$ cat config.mk
export PLATFORM = asap7
export DESIGN_NAME = inc16
export DESIGN_NICKNAME = d
export VERILOG_FILES = /design/src/rtl/inc16_pkg.sv /design/src/rtl/inc16_half_adder.sv /design/src/rtl/inc16.sv
export SDC_FILE = /design/constraint.sdc
export NUM_CORES = 1
export LEC_CHECK = 0
export CORE_ASPECT_RATIO = 1.25
export CORE_MARGIN = 1
export CORE_UTILIZATION = 61
export CORNER = TC
export CTS_CLUSTER_DIAMETER = 15
export DETAILED_ROUTE_END_ITERATION = 10
export DONT_BUFFER_PORTS = 1
export PLACE_DENSITY = 0.85
export REMOVE_ABC_BUFFERS = 1
export SLEW_MARGIN = 25
export SYNTH_ARGS = -nofsm -noshare
export SYNTH_HDL_FRONTEND = slang
export SYNTH_SLANG_ARGS = --single-unit
$ cat constraint.sdc
# times in ps, capacitances in fF
create_clock -name clk -period 250 [get_ports clk]
set_input_delay 25 -clock clk [delete_from_list [all_inputs] [get_ports clk]]
set_output_delay 25 -clock clk [all_outputs]
set_load 1 [all_outputs]
$ cat src/rtl/inc16_pkg.sv
// rtl/inc16_pkg.sv - shared width and constants for the incrementer
package inc16_pkg;

  // Default data width of the incrementer datapath
  localparam int INC16_WIDTH = 16;

  // Operand value that wraps to zero and raises carry
  localparam logic [INC16_WIDTH-1:0] INC16_ALL_ONES = '1;

endpackage

$ cat src/rtl/inc16_half_adder.sv
// rtl/inc16_half_adder.sv - single-bit half adder cell of the ripple chain
module half_adder (
  input  logic a,
  input  logic b,
  output logic sum,
  output logic carry
);

  // Sum and carry of two bits
  assign sum   = a ^ b;
  assign carry = a & b;

endmodule

$ cat src/rtl/inc16.sv
// rtl/inc16.sv - ripple-carry incrementer with an optional registered stage
module inc16
  import inc16_pkg::*;
#(
  parameter int WIDTH = INC16_WIDTH
) (
  input  logic [WIDTH-1:0] in,
  output logic [WIDTH-1:0] out,
  input  logic             clk,
  input  logic             rst_n,
  input  logic             en,
  output logic             carry,
  output logic [WIDTH-1:0] q,
  output logic             q_carry,
  output logic             q_valid
);

  // c[i] is the carry into bit i; bit 0 adds the constant one
  logic [WIDTH:0] c;

  assign c[0] = 1'b1;

  // Ripple chain: each bit adds its operand bit to the carry from below
  for (genvar i = 0; i < WIDTH; i++) begin : g_ripple
    half_adder u_ha (
      .a     (in[i]),
      .b     (c[i]),
      .sum   (out[i]),
      .carry (c[i+1])
    );
  end

  assign carry = c[WIDTH];

  // Registered copy of the result; reset wins over a load on the same edge
  always_ff @(posedge clk) begin
    if (!rst_n) begin
      q       <= '0;
      q_carry <= 1'b0;
      q_valid <= 1'b0;
    end else if (en) begin
      q       <= out;
      q_carry <= carry;
      q_valid <= 1'b1;
    end else begin
      q_valid <= 1'b0;
    end
  end

endmodule

==> qor_table.md, run 1 <==
| Metric | This run | Unit |
|:---|:---|:---|
| PostCTS Resize Cnt | 0 | - |
| Count of standard-cell rows | 21 | - |
| Post-synthesis xor/xnor area fraction | 14.9 | % |
| Antenna Diode Count | 0 | - |
| RSZ-0062 raised after global routing | no | - |
| Portion of synthesized cell area occupied by the leading cell type | 32.5 | % |
| Total congestion overflow after global routing | 0 | - |
| Total standard cell area after synthesis | 16.2 | sq um |
| Number of global-route vias before repair | 1,000 | - |
| Clock slew at the register clock pins of the worst setup and hold paths | 29 | ps |
| Cell with the biggest individual delay on the critical path | AND4x1_ASAP7_75t_R | - |
| Result of the run | finished clean | - |
| GRT M2 Usage | 12.4 | % |
| Total negative slack | 0 | ps |
| Detailed Route Iter0 Violations | 3 | - |
| Number of warnings printed during yosys synthesis | 1 | - |
| Startpoint kind of the worst setup timing path | primary input | - |
| Maximum number of pins on one net before global-route repair | 22 | - |
| Clock skew | 0 | ps |
| Post-synthesis adder-cell area fraction | 0 | % |
| Data arrival time of the critical path | 162 | ps |
| Final #Nets | 138 | - |
| Part of the power in registers | 57.1 | % |
| Path class of the lowest-slack min-delay path | in -> reg | - |
| Cells after Synth | 132 | - |
| Clock network latency to the later pin of the worst-skew pair | 43 | ps |
| Power Dens Cells | 10,000 | mW/mm^2 |
| CTS Buf Count | 3 | - |
| Non-Filler Cell Area, Final | 16.2 | sq um |
| Count of cell types in the netlist | 16 | - |
| Area enclosed by the die boundary | 51.2 | sq um |
| Fraction of the mapped netlist area in simple logic gates | 18.5 | % |
| M2 wire length | 86 | um |
| Most heavily used metal layer in global routing | M3 | - |
| Cell taking the most area after synthesis | DFFHQNx1_ASAP7_75t_R | - |
| Slew headroom | 53.5 | % |
| Width of the die | 6.60 | um |
| Worst IR drop on VDD | 4.28 | mV |
| Hold Slack | 3.29 | ps |
| CP peak stage delay | 55 | ps |
| Commonest cells after routing, fill and taps aside | INVx1_ASAP7_75t_R, OA21x2_ASAP7_75t_R, DFFHQNx1_ASAP7_75t_R | - |
| Global-route wire length before repair | 454 | um |
| Total of flip-flops plus latches after synthesis | 18 | - |
| Total routed wirelength | 289 | um |
| H-Tree Depth | 1 | - |
| Switching share of total power | 25.7 | % |
| Average vias per placed instance | 6.49 | - |
| Logic gate share of total power | 20.1 | % |
| Wire length on M4 | 43 | um |
| Top-level port count | 54 | - |
| Data required time at the worst endpoint | 225 | ps |
| GR M4 Demand/Resource | 4.18 | % |
| Placed cell areas | 15.6 | sq um |
| Effective utilization at floorplan | 62.9 | % |
| Longest Clk Path Bufs | 2 | - |
| M3 routed WL | 131 | um |
| Library cell used as clock root buffer | BUFx2_ASAP7_75t_R | - |
| Area growth from synthesis to layout | -0.0891 | % |
| Worst slew pin tran | 149 | ps |
| Sum of internal, switching and leakage power | 0.000162 | W |
| Final worst-path cycle share | 74.9 | % |
| DRC violation count after routing | 0 | - |
| Routed len/inst | 1.82 | um |
| Number of nets with antenna violations after detailed routing | 0 | - |
| Count of input and output buffers | 0 | - |
| Hpwl dp | 227 | um |
| Leakage | 12.2 | nW |
| Via Count | 1,032 | - |
| Switching component of the power | 0.0000416 | W |
| Ratio of cells with drive above 1 in the final layout | 47.0 | % |
| Top achievable clock speed | 5340 | MHz |
| Post-Syn Area per Cell | 0.122 | sq um |
| Post-synthesis compound-gate area fraction | 17.5 | % |
| Finish-stage setup viols | 0 | - |
| Weighted congestion reported at the end of routability-driven placement | 0.541 | - |
| Clock net sink count | 18 | - |
| Area inside the core boundary | 25.7 | sq um |
| Part of the Yosys area used for sequential elements | 32.5 | % |
| Hold violation count in the final report | 0 | - |
| Final Max Tran Viols | 0 | - |
| M3 usage | 14.1 | % |
| Crit. End Element | output pin | - |
| Number of maximum-capacitance violations | 0 | - |
| Internal power | 0.000120 | W |
| Initial DRT Pass Iterations | 2 | - |
| CP cell instances | AND4x1 -> AND5x1 -> XOR2x2 | - |
| Worst setup timing slack at the placement stage | 48.1 | ps |
| Part of the total power dissipated in the clock network | 22.8 | % |
| Fin crit period | 187 | ps |
| Dominant combinational cell family by area after synthesis | simple AND/OR/NAND/NOR gates | - |
| CP max FO | 8 | - |
| Setup Crit Path Kind | in -> out | - |
| TritonCTS clock tree | done | - |
| Final worst-path setup slack | 62.8 | ps |
| Ranking of synthesized cells by area | DFFHQNx1_ASAP7_75t_R, OA21x2_ASAP7_75t_R, XOR2x2_ASAP7_75t_R, BUFx2_ASAP7_75t_R, INVx1_ASAP7_75t_R | - |
| Die H | 7.76 | um |
| Total track usage | 7.06 | % |
[per-stage QoR]
stage	cells	utilization, %
detailed placement	151	60.5
floorplan	109	-
global route	159	62.8
finish	159	62.8
CTS	159	62.8
global placement	151	60.5
[worst paths after layout]
| kind | start | endpoint | slack, ps | cells past startpoint |
|---|---|---|---|---|
| setup / recovery | in[3] | out[11] | 63 | 3 |
| hold / removal | in[0] | q[0] | 3 | 2 |
| setup reg to reg | q[7] | q[7] | 126 | 3 |
| hold reg to reg | q[0] | q[0] | 79 | 2 |
[cell usage after synthesis]
| library cell | instances |
|---|---|
| AND4x1_ASAP7_75t_R | 5 |
| BUFx6f_ASAP7_75t_R | 2 |
| XNOR2x2_ASAP7_75t_R | 3 |
| AND2x2_ASAP7_75t_R | 2 |
| INVx1_ASAP7_75t_R | 20 |
| OA21x2_ASAP7_75t_R | 20 |
| OA211x2_ASAP7_75t_R | 6 |
| BUFx2_ASAP7_75t_R | 21 |
| AO21x1_ASAP7_75t_R | 1 |
| DFFHQNx1_ASAP7_75t_R | 18 |
| XOR2x2_ASAP7_75t_R | 12 |
| AND5x2_ASAP7_75t_R | 1 |
| AND3x1_ASAP7_75t_R | 6 |
| AND5x1_ASAP7_75t_R | 3 |
| AND4x2_ASAP7_75t_R | 3 |
| NAND2x1_ASAP7_75t_R | 9 |
[routing by layer]
layer | part of all wire (%) | up-vias
M2 | 30 | 522
M3 | 45 | 87
M5 | 10 | 0
M4 | 15 | 33
M6 | 0 | 0
M1 | - | 390
M7 | 0 | -
[state kept, by name, indices dropped and copies added, names as in the netlist]
register  flops
q_valid       1
q            16
q_carry       1
[critical path, delay by kind of cell]
family | cells | cell delay [ps]
AND/OR/NAND/NOR | 2 | 105
XOR/XNOR | 1 | 31
[kinds of logic after synthesis]
| logic type | Yosys count |
|---|---|
| buffers and inverters | 43 |
| AOI/OAI and AO/OA | 27 |
| xor gates and xnor gates | 15 |
| and+or+nand+nor | 29 |
| DFF | 18 |
[power groups by stage]
stage	Combinational, W	Sequential [W]	Clock, W
global route	0.0000345	0.0000927	0.0000392
global placement	0.0000295	0.0000959	0
CTS	0.0000329	0.0000925	0.0000373
finish	0.0000325	0.0000925	0.0000369
detailed placement	0.0000297	0.0000960	0
floorplan	0.0000272	0.0000958	0
[layout make-up]
class                   count  area, sq um
well taps                  42         1.22
repair buffers              5        0.365
flip-flops and latches     18         5.25
multi-input cells          71         8.22
fillers                   148         9.56
inverters                  20        0.875
clock buffers               3        0.219
[repair_timing]
action	CTS	global route
endpoints found under the hold margin	18	0
hold buffers	5	0
setup buffers	0	0
(Power assumes the default switching activity.)
==> run 2, diff against run 1 <==
==> constraint.sdc (replaced) <==
# times in ps, capacitances in fF
create_clock -name clk -period 190 [get_ports clk]
set_input_delay 19 -clock clk [delete_from_list [all_inputs] [get_ports clk]]
set_output_delay 19 -clock clk [all_outputs]
set_load 1 [all_outputs]
==> qor_table.md, run 2 (synthesis results as in run 1) <==
| Metric | This run | Unit | Delta |
|:---|:---|:---|:---|
| Die H | 7.76 | um | unchanged |
| RSZ-0062 raised after global routing | no | - |  |
| GRT M2 Usage | 13.0 | % | +0.57 points |
| Startpoint kind of the worst setup timing path | primary input | - |  |
| Registers with the highest flip-flop counts | q (16), q_carry (1), q_valid (1) | - |  |
| H-Tree Depth | 1 | - | unchanged |
| DRC violation count after routing | 0 | - | unchanged |
| Commonest cells after routing, fill and taps aside | INVx1_ASAP7_75t_R, OA21x2_ASAP7_75t_R, DFFHQNx1_ASAP7_75t_R | - |  |
| Final #Nets | 147 | - | +6.5% |
| Finish-stage setup viols | 0 | - | unchanged |
| Worst-case register-to-register setup slack | 65 | ps | -61 ps |
| Hpwl dp | 237 | um | +4.8% |
| Top achievable clock speed | 5460 | MHz |  |
| Number of flip-flops in the largest register | 16 | - | unchanged |
| Clock skew | 0 | ps | unchanged |
| Global-route wire length before repair | 470 | um | +3.5% |
| Result of the run | finished clean | - |  |
| Count of input and output buffers | 0 | - | unchanged |
| Average vias per placed instance | 6.40 | - | -1.4% |
| Leakage | 13.3 | nW | +9.2% |
| Fin crit period | 183 | ps |  |
| Path class of the lowest-slack min-delay path | in -> reg | - |  |
| Hold violation count in the final report | 0 | - | unchanged |
| Longest Clk Path Bufs | 2 | - | unchanged |
| Area enclosed by the die boundary | 51.2 | sq um | unchanged |
| Switching share of total power | 26.1 | % | +0.41 points |
| Data arrival time of the critical path | 164 | ps | +2 ps |
| TritonCTS clock tree | done | - |  |
| Crit. End Element | output pin | - |  |
| Library cell used as clock root buffer | BUFx2_ASAP7_75t_R | - |  |
| Core occupancy in the finished layout | 66.0 | % | +3.2 points |
| Area of the multi-input gates | 8.24 | sq um | +0.18% |
| Top register by number of flip-flops | q | - |  |
| Final Max Tran Viols | 0 | - | unchanged |
| Width of the die | 6.60 | um | unchanged |
| Total track usage | 7.31 | % | +0.25 points |
| Count of standard-cell rows | 21 | - | unchanged |
| Most heavily used metal layer in global routing | M3 | - |  |
| Number of nets with antenna violations after detailed routing | 0 | - | unchanged |
| Clock net sink count | 18 | - | unchanged |
| Antenna Diode Count | 0 | - | unchanged |
| Total routed wirelength | 298 | um | +3.1% |
| Hold Slack | 3.36 | ps | +0.0688 ps |
| Data required time at the worst endpoint | 171 | ps | -54 ps |
| CP max FO | 8 | - | unchanged |
| Number of global-route vias before repair | 1,020 | - | +2.0% |
| Clock network latency to the later pin of the worst-skew pair | 44 | ps | about the same |
| Maximum number of pins on one net before global-route repair | 19 | - | -14% |
| Internal power | 0.000161 | W | +34% |
| Slew headroom | 81.2 | % | +28 points |
| Part of the power in registers | 55.8 | % | -1.3 points |
| Clock slew at the register clock pins of the worst setup and hold paths | 30 | ps | about the same |
| Setup Crit Path Kind | in -> out | - |  |
| Total congestion overflow after global routing | 0 | - | unchanged |
| Routed len/inst | 1.77 | um | -2.4% |
| Top-level port count | 54 | - | unchanged |
| Initial DRT Pass Iterations | 4 | - | +2 |
| Final worst-path cycle share | 96.5 | % |  |
| CTS Buf Count | 3 | - | unchanged |
| Area inside the core boundary | 25.7 | sq um | unchanged |
| Detailed Route Iter0 Violations | 14 | - | +11 |
| Power Dens Cells | 12,900 | mW/mm^2 | +28% |
| Worst IR drop on VDD | 5.38 | mV | +25% |
| Worst slew pin tran | 60.1 | ps | -88.6 ps |
| GR M4 Demand/Resource | 4.34 | % | +0.17 points |
| Register cell area after layout | 5.25 | sq um | unchanged |
| Ratio of cells with drive above 1 in the final layout | 51.6 | % | +4.6 points |
| Sum of internal, switching and leakage power | 0.000218 | W | +35% |
| Part of the total power dissipated in the clock network | 22.7 | % | about the same |
| M3 usage | 14.3 | % | +0.19 points |
| Switching component of the power | 0.0000570 | W | +37% |
| Effective utilization at floorplan | 62.9 | % | unchanged |
| Logic gate share of total power | 21.5 | % | +1.4 points |
| Number of maximum-capacitance violations | 0 | - | unchanged |
| Via Count | 1,075 | - | +4.2% |
| Weighted congestion reported at the end of routability-driven placement | 0.556 | - | +2.8% |
| Number of filler cells placed in the layout | 141 | - | -4.7% |
| Area growth from synthesis to layout | 4.96 | % |  |
==> run 2: worst paths after layout <==
| path | cells after the start | end | from |
|---|---|---|---|
| setup / recovery | 4 | out[11] | in[3] |
| hold reg to reg | 2 | q[0] | q[0] |
| hold / removal | 2 | q[15] | in[15] |
| setup reg to reg | 3 | q[11] | q[11] |
==> run 2: power groups by stage <==
stage               Combinational, W   Clock, W  Sequential (W)
floorplan                  0.0000357          0        0.000126
global placement           0.0000414          0        0.000126
detailed placement         0.0000418          0        0.000126
CTS                        0.0000466  0.0000493        0.000122
global route               0.0000494  0.0000529        0.000122
finish                     0.0000470  0.0000495        0.000122
==> run 2: per-layer routing <==
layer	up-vias	share of wire [%]	routed length (um)
M7	-	0	0
M6	0	0	0
M5	0	10	31
M4	33	14	42
M3	101	43	129
M2	533	32	94
M1	408	-	-
==> run 2: final cells by class <==
cell class,instances,area share (%)
repair buffers,14,6.87
multi-input cells,71,48.5
clock buffers,3,1.29
flip-flops and latches,18,30.9
inverters,20,5.15
well taps,42,7.22
==> run 2: through the flow <==
stage                     setup TNS (ps)  setup slack [ps]  area (sq um)  cells
after floorplan                        0              3.13          14.3    109
after global placement                 0             0.658          16.2    157
after detailed placement           -1.11            -0.699          16.2    157
after CTS                              0              7.85          16.8    166
after global routing                   0              4.42          17.0    168
final                                  0              6.71          17.0    168
==> run 2: worst max-delay path, cell delays in order <==
cell and delay, ps:
AND4x2_ASAP7_75t_R 49, AND5x1_ASAP7_75t_R 47, XOR2x2_ASAP7_75t_R 30, BUFx3_ASAP7_75t_R 19
==> run 2: repair_timing <==
action,CTS,global route
hold buffers,6,2
gates resized for setup,1,0
hold endpoints to repair,18,2
endpoints found under the setup margin,2,0
setup buffers,0,0
==> run 3, diff against run 2 <==
--- a/config.mk
+++ b/config.mk
@@ -7,12 +7,12 @@
 export LEC_CHECK = 0
 export CORE_ASPECT_RATIO = 1.25
 export CORE_MARGIN = 1
-export CORE_UTILIZATION = 61
+export CORE_UTILIZATION = 55
 export CORNER = TC
 export CTS_CLUSTER_DIAMETER = 15
 export DETAILED_ROUTE_END_ITERATION = 10
 export DONT_BUFFER_PORTS = 1
-export PLACE_DENSITY = 0.85
+export PLACE_DENSITY = 0.82
 export REMOVE_ABC_BUFFERS = 1
 export SLEW_MARGIN = 25
 export SYNTH_ARGS = -nofsm -noshare
==> constraint.sdc (replaced) <==
# times in ps, capacitances in fF
create_clock -name clk -period 145 [get_ports clk]
set_input_delay 14.5 -clock clk [delete_from_list [all_inputs] [get_ports clk]]
set_output_delay 14.5 -clock clk [all_outputs]
set_load 1 [all_outputs]
==> qor_table.md, run 3 (synthesis results as in run 1) <==
| Metric | This run | Unit | Delta |
|:---|:---|:---|:---|
| Switching share of total power | 25.8 | % | -0.29 points |
| Data arrival time of the critical path | 154 | ps | -10 ps |
| Ratio of cells with drive above 1 in the final layout | 60.5 | % | +9.0 points |
| Global-route wire length before repair | 503 | um | +7.0% |
| DRC violation count after routing | 0 | - | unchanged |
| Total routed wirelength | 321 | um | +7.7% |
| Setup Crit Path Kind | in -> out | - |  |
| Path class of the lowest-slack min-delay path | in -> reg | - |  |
| Total congestion overflow after global routing | 0 | - | unchanged |
| Part of the total power dissipated in the clock network | 21.5 | % | -1.2 points |
| Final Max Tran Viols | 0 | - | unchanged |
| Total track usage | 7.03 | % | -0.28 points |
| Reg2Reg Launch Point | q[14] | - |  |
| Area inside the core boundary | 28.5 | sq um | +11% |
| Leakage | 16.1 | nW | +21% |
| Fin crit period | 169 | ps |  |
| H-Tree Depth | 1 | - | unchanged |
| Effective utilization at floorplan | 56.6 | % | -6.2 points |
| Worst IR drop on VDD | 8.37 | mV | +56% |
| Top-level port count | 54 | - | unchanged |
| Top register by number of flip-flops | q | - |  |
| CTS Buf Count | 3 | - | unchanged |
| Longest Clk Path Bufs | 2 | - | unchanged |
| Result of the run | finished with violations | - |  |
| Initial DRT Pass Iterations | 3 | - | -1 |
| Number of flip-flops in the largest register | 16 | - | unchanged |
| Data required time at the worst endpoint | 131 | ps | -41 ps |
| Startpoint kind of the worst setup timing path | primary input | - |  |
| Die H | 8.06 | um | +3.9% |
| Weighted congestion reported at the end of routability-driven placement | 0.534 | - | -4.0% |
| Final worst-path cycle share | 116 | % |  |
| Clock slew at the register clock pins of the worst setup and hold paths | 28 | ps | about the same |
| Total negative slack | -177 | ps | -177 ps |
| Internal power | 0.000220 | W | +37% |
| Placed cell count | 171 | - | +8.9% |
| Startpoint of the tightest hold check path | in[14] | - |  |
| Sum of internal, switching and leakage power | 0.000297 | W | +36% |
| Count of input and output buffers | 0 | - | unchanged |
| Number of global-route vias before repair | 1,168 | - | +15% |
| Hpwl dp | 252 | um | +5.9% |
| Violations in the final reports | negative setup slack | - |  |
| RSZ-0062 raised after global routing | yes | - |  |
| Slew headroom | 81.4 | % | +0.15 points |
| M2 wire length | 105 | um | +12% |
| Hold violation count in the final report | 0 | - | unchanged |
| Width of the die | 6.85 | um | +3.7% |
| Logic gate share of total power | 24.8 | % | +3.3 points |
| Commonest cells after routing, fill and taps aside | INVx1_ASAP7_75t_R, OA21x2_ASAP7_75t_R, BUFx2_ASAP7_75t_R, DFFHQNx1_ASAP7_75t_R, BUFx3_ASAP7_75t_R | - |  |
| Area enclosed by the die boundary | 55.2 | sq um | +7.8% |
| Post-layout instance count excluding filler cells | 191 | - | +14% |
| TritonCTS clock tree | done | - |  |
| Detailed Route Iter0 Violations | 22 | - | +8 |
| Clock network latency to the later pin of the worst-skew pair | 44 | ps | about the same |
| Worst-case register-to-register setup slack | 6 | ps | -59 ps |
| Clock skew | 0 | ps | unchanged |
| Crit. End Element | output pin | - |  |
| Registers with the highest flip-flop counts | q (16), q_carry (1), q_valid (1) | - |  |
| Via Count | 1,153 | - | +7.3% |
| Final #Nets | 168 | - | +14% |
| Worst slew pin tran | 59.6 | ps | -0.474 ps |
| Top achievable clock speed | 5930 | MHz |  |
| Worst setup path startpoint | in[4] | - |  |
| Power Dens Cells | 15,400 | mW/mm^2 | +20% |
| Number of maximum-capacitance violations | 0 | - | unchanged |
| Final worst-path setup slack | -23.6 | ps | -30.3 ps |
| Antenna Diode Count | 0 | - | unchanged |
| Count of standard-cell rows | 22 | - | +4.8% |
| Maximum number of pins on one net before global-route repair | 19 | - | unchanged |
| Area growth from synthesis to layout | 19.3 | % |  |
| Average vias per placed instance | 6.04 | - | -5.7% |
| CP max FO | 7 | - | -1 |
| Finish-stage setup viols | 12 | - | +12 |
| Switching component of the power | 0.0000768 | W | +35% |
| Part of the power in registers | 53.7 | % | -2.1 points |
| Routed len/inst | 1.68 | um | -5.3% |
| M3 routed WL | 148 | um | +15% |
| Wire length on M4 | 36 | um | -14% |
| Library cell used as clock root buffer | BUFx2_ASAP7_75t_R | - |  |
| Number of nets with antenna violations after detailed routing | 0 | - | unchanged |
| Clock net sink count | 18 | - | unchanged |
==> run 3: area by class of cell <==
type	instances	area, sq um
inverter	20	0.875
sequential	18	5.25
tap	44	1.28
multi-input combinational	71	8.65
fill	166	9.26
timing repair buffer	35	3.02
clock buffer	3	0.219
==> run 3: path summary, 6_finish.rpt <==
| kind | end | cells after the start |
|---|---|---|
| setup / recovery | out[11] | 4 |
| setup reg to reg | q[14] | 4 |
| hold / removal | q_carry | 3 |
| hold reg to reg | q[9] | 2 |
==> run 3: critical path, stage by stage <==
cell                delay [ps]
AND4x2_ASAP7_75t_R          45
AND5x1_ASAP7_75t_R          45
XOR2x2_ASAP7_75t_R          30
BUFx3_ASAP7_75t_R           19
==> run 3: repair_timing <==
item | CTS | global route
setup buffers | 1 | 1
setup endpoints to repair | 11 | 12
pin swaps | 10 | 8
hold buffers | 14 | 1
gates resized for setup | 1 | 5
endpoints found under the hold margin | 18 | 1
==> run 3: power groups by stage <==
stage / sequential [W] / clock (W) / combinational (W)
6_report: 0.000160 / 0.0000639 / 0.0000739
5_1_grt: 0.000160 / 0.0000701 / 0.0000774
4_1_cts: 0.000160 / 0.0000645 / 0.0000732
3_5_place_dp: 0.000166 / 0 / 0.0000623
3_3_place_gp: 0.000165 / 0 / 0.0000617
2_1_floorplan: 0.000165 / 0 / 0.0000468
==> run 3: through the flow <==
stage	util, %	cell area, sq um	worst slack, ps	hold slack (ps)
floorplan	-	14.3	-37.4	21.5
global placement	60.5	17.3	-34.7	23.4
detailed placement	60.5	17.3	-38.4	23.7
CTS	65.2	18.6	-24.4	0.165
global route	67.6	19.3	-26.4	0.629
finish	67.6	19.3	-23.6	3.97
==> run 3: per-layer routing <==
layer / share of wire (%) / track usage, % / vias to the layer above
M7: 0 / 0 / -
M6: 0 / 0 / 0
M5: 9.3 / 4.68 / 0
M4: 11 / 3.16 / 32
M3: 46 / 13.7 / 91
M2: 33 / 13.1 / 580
M1: - / - / 450
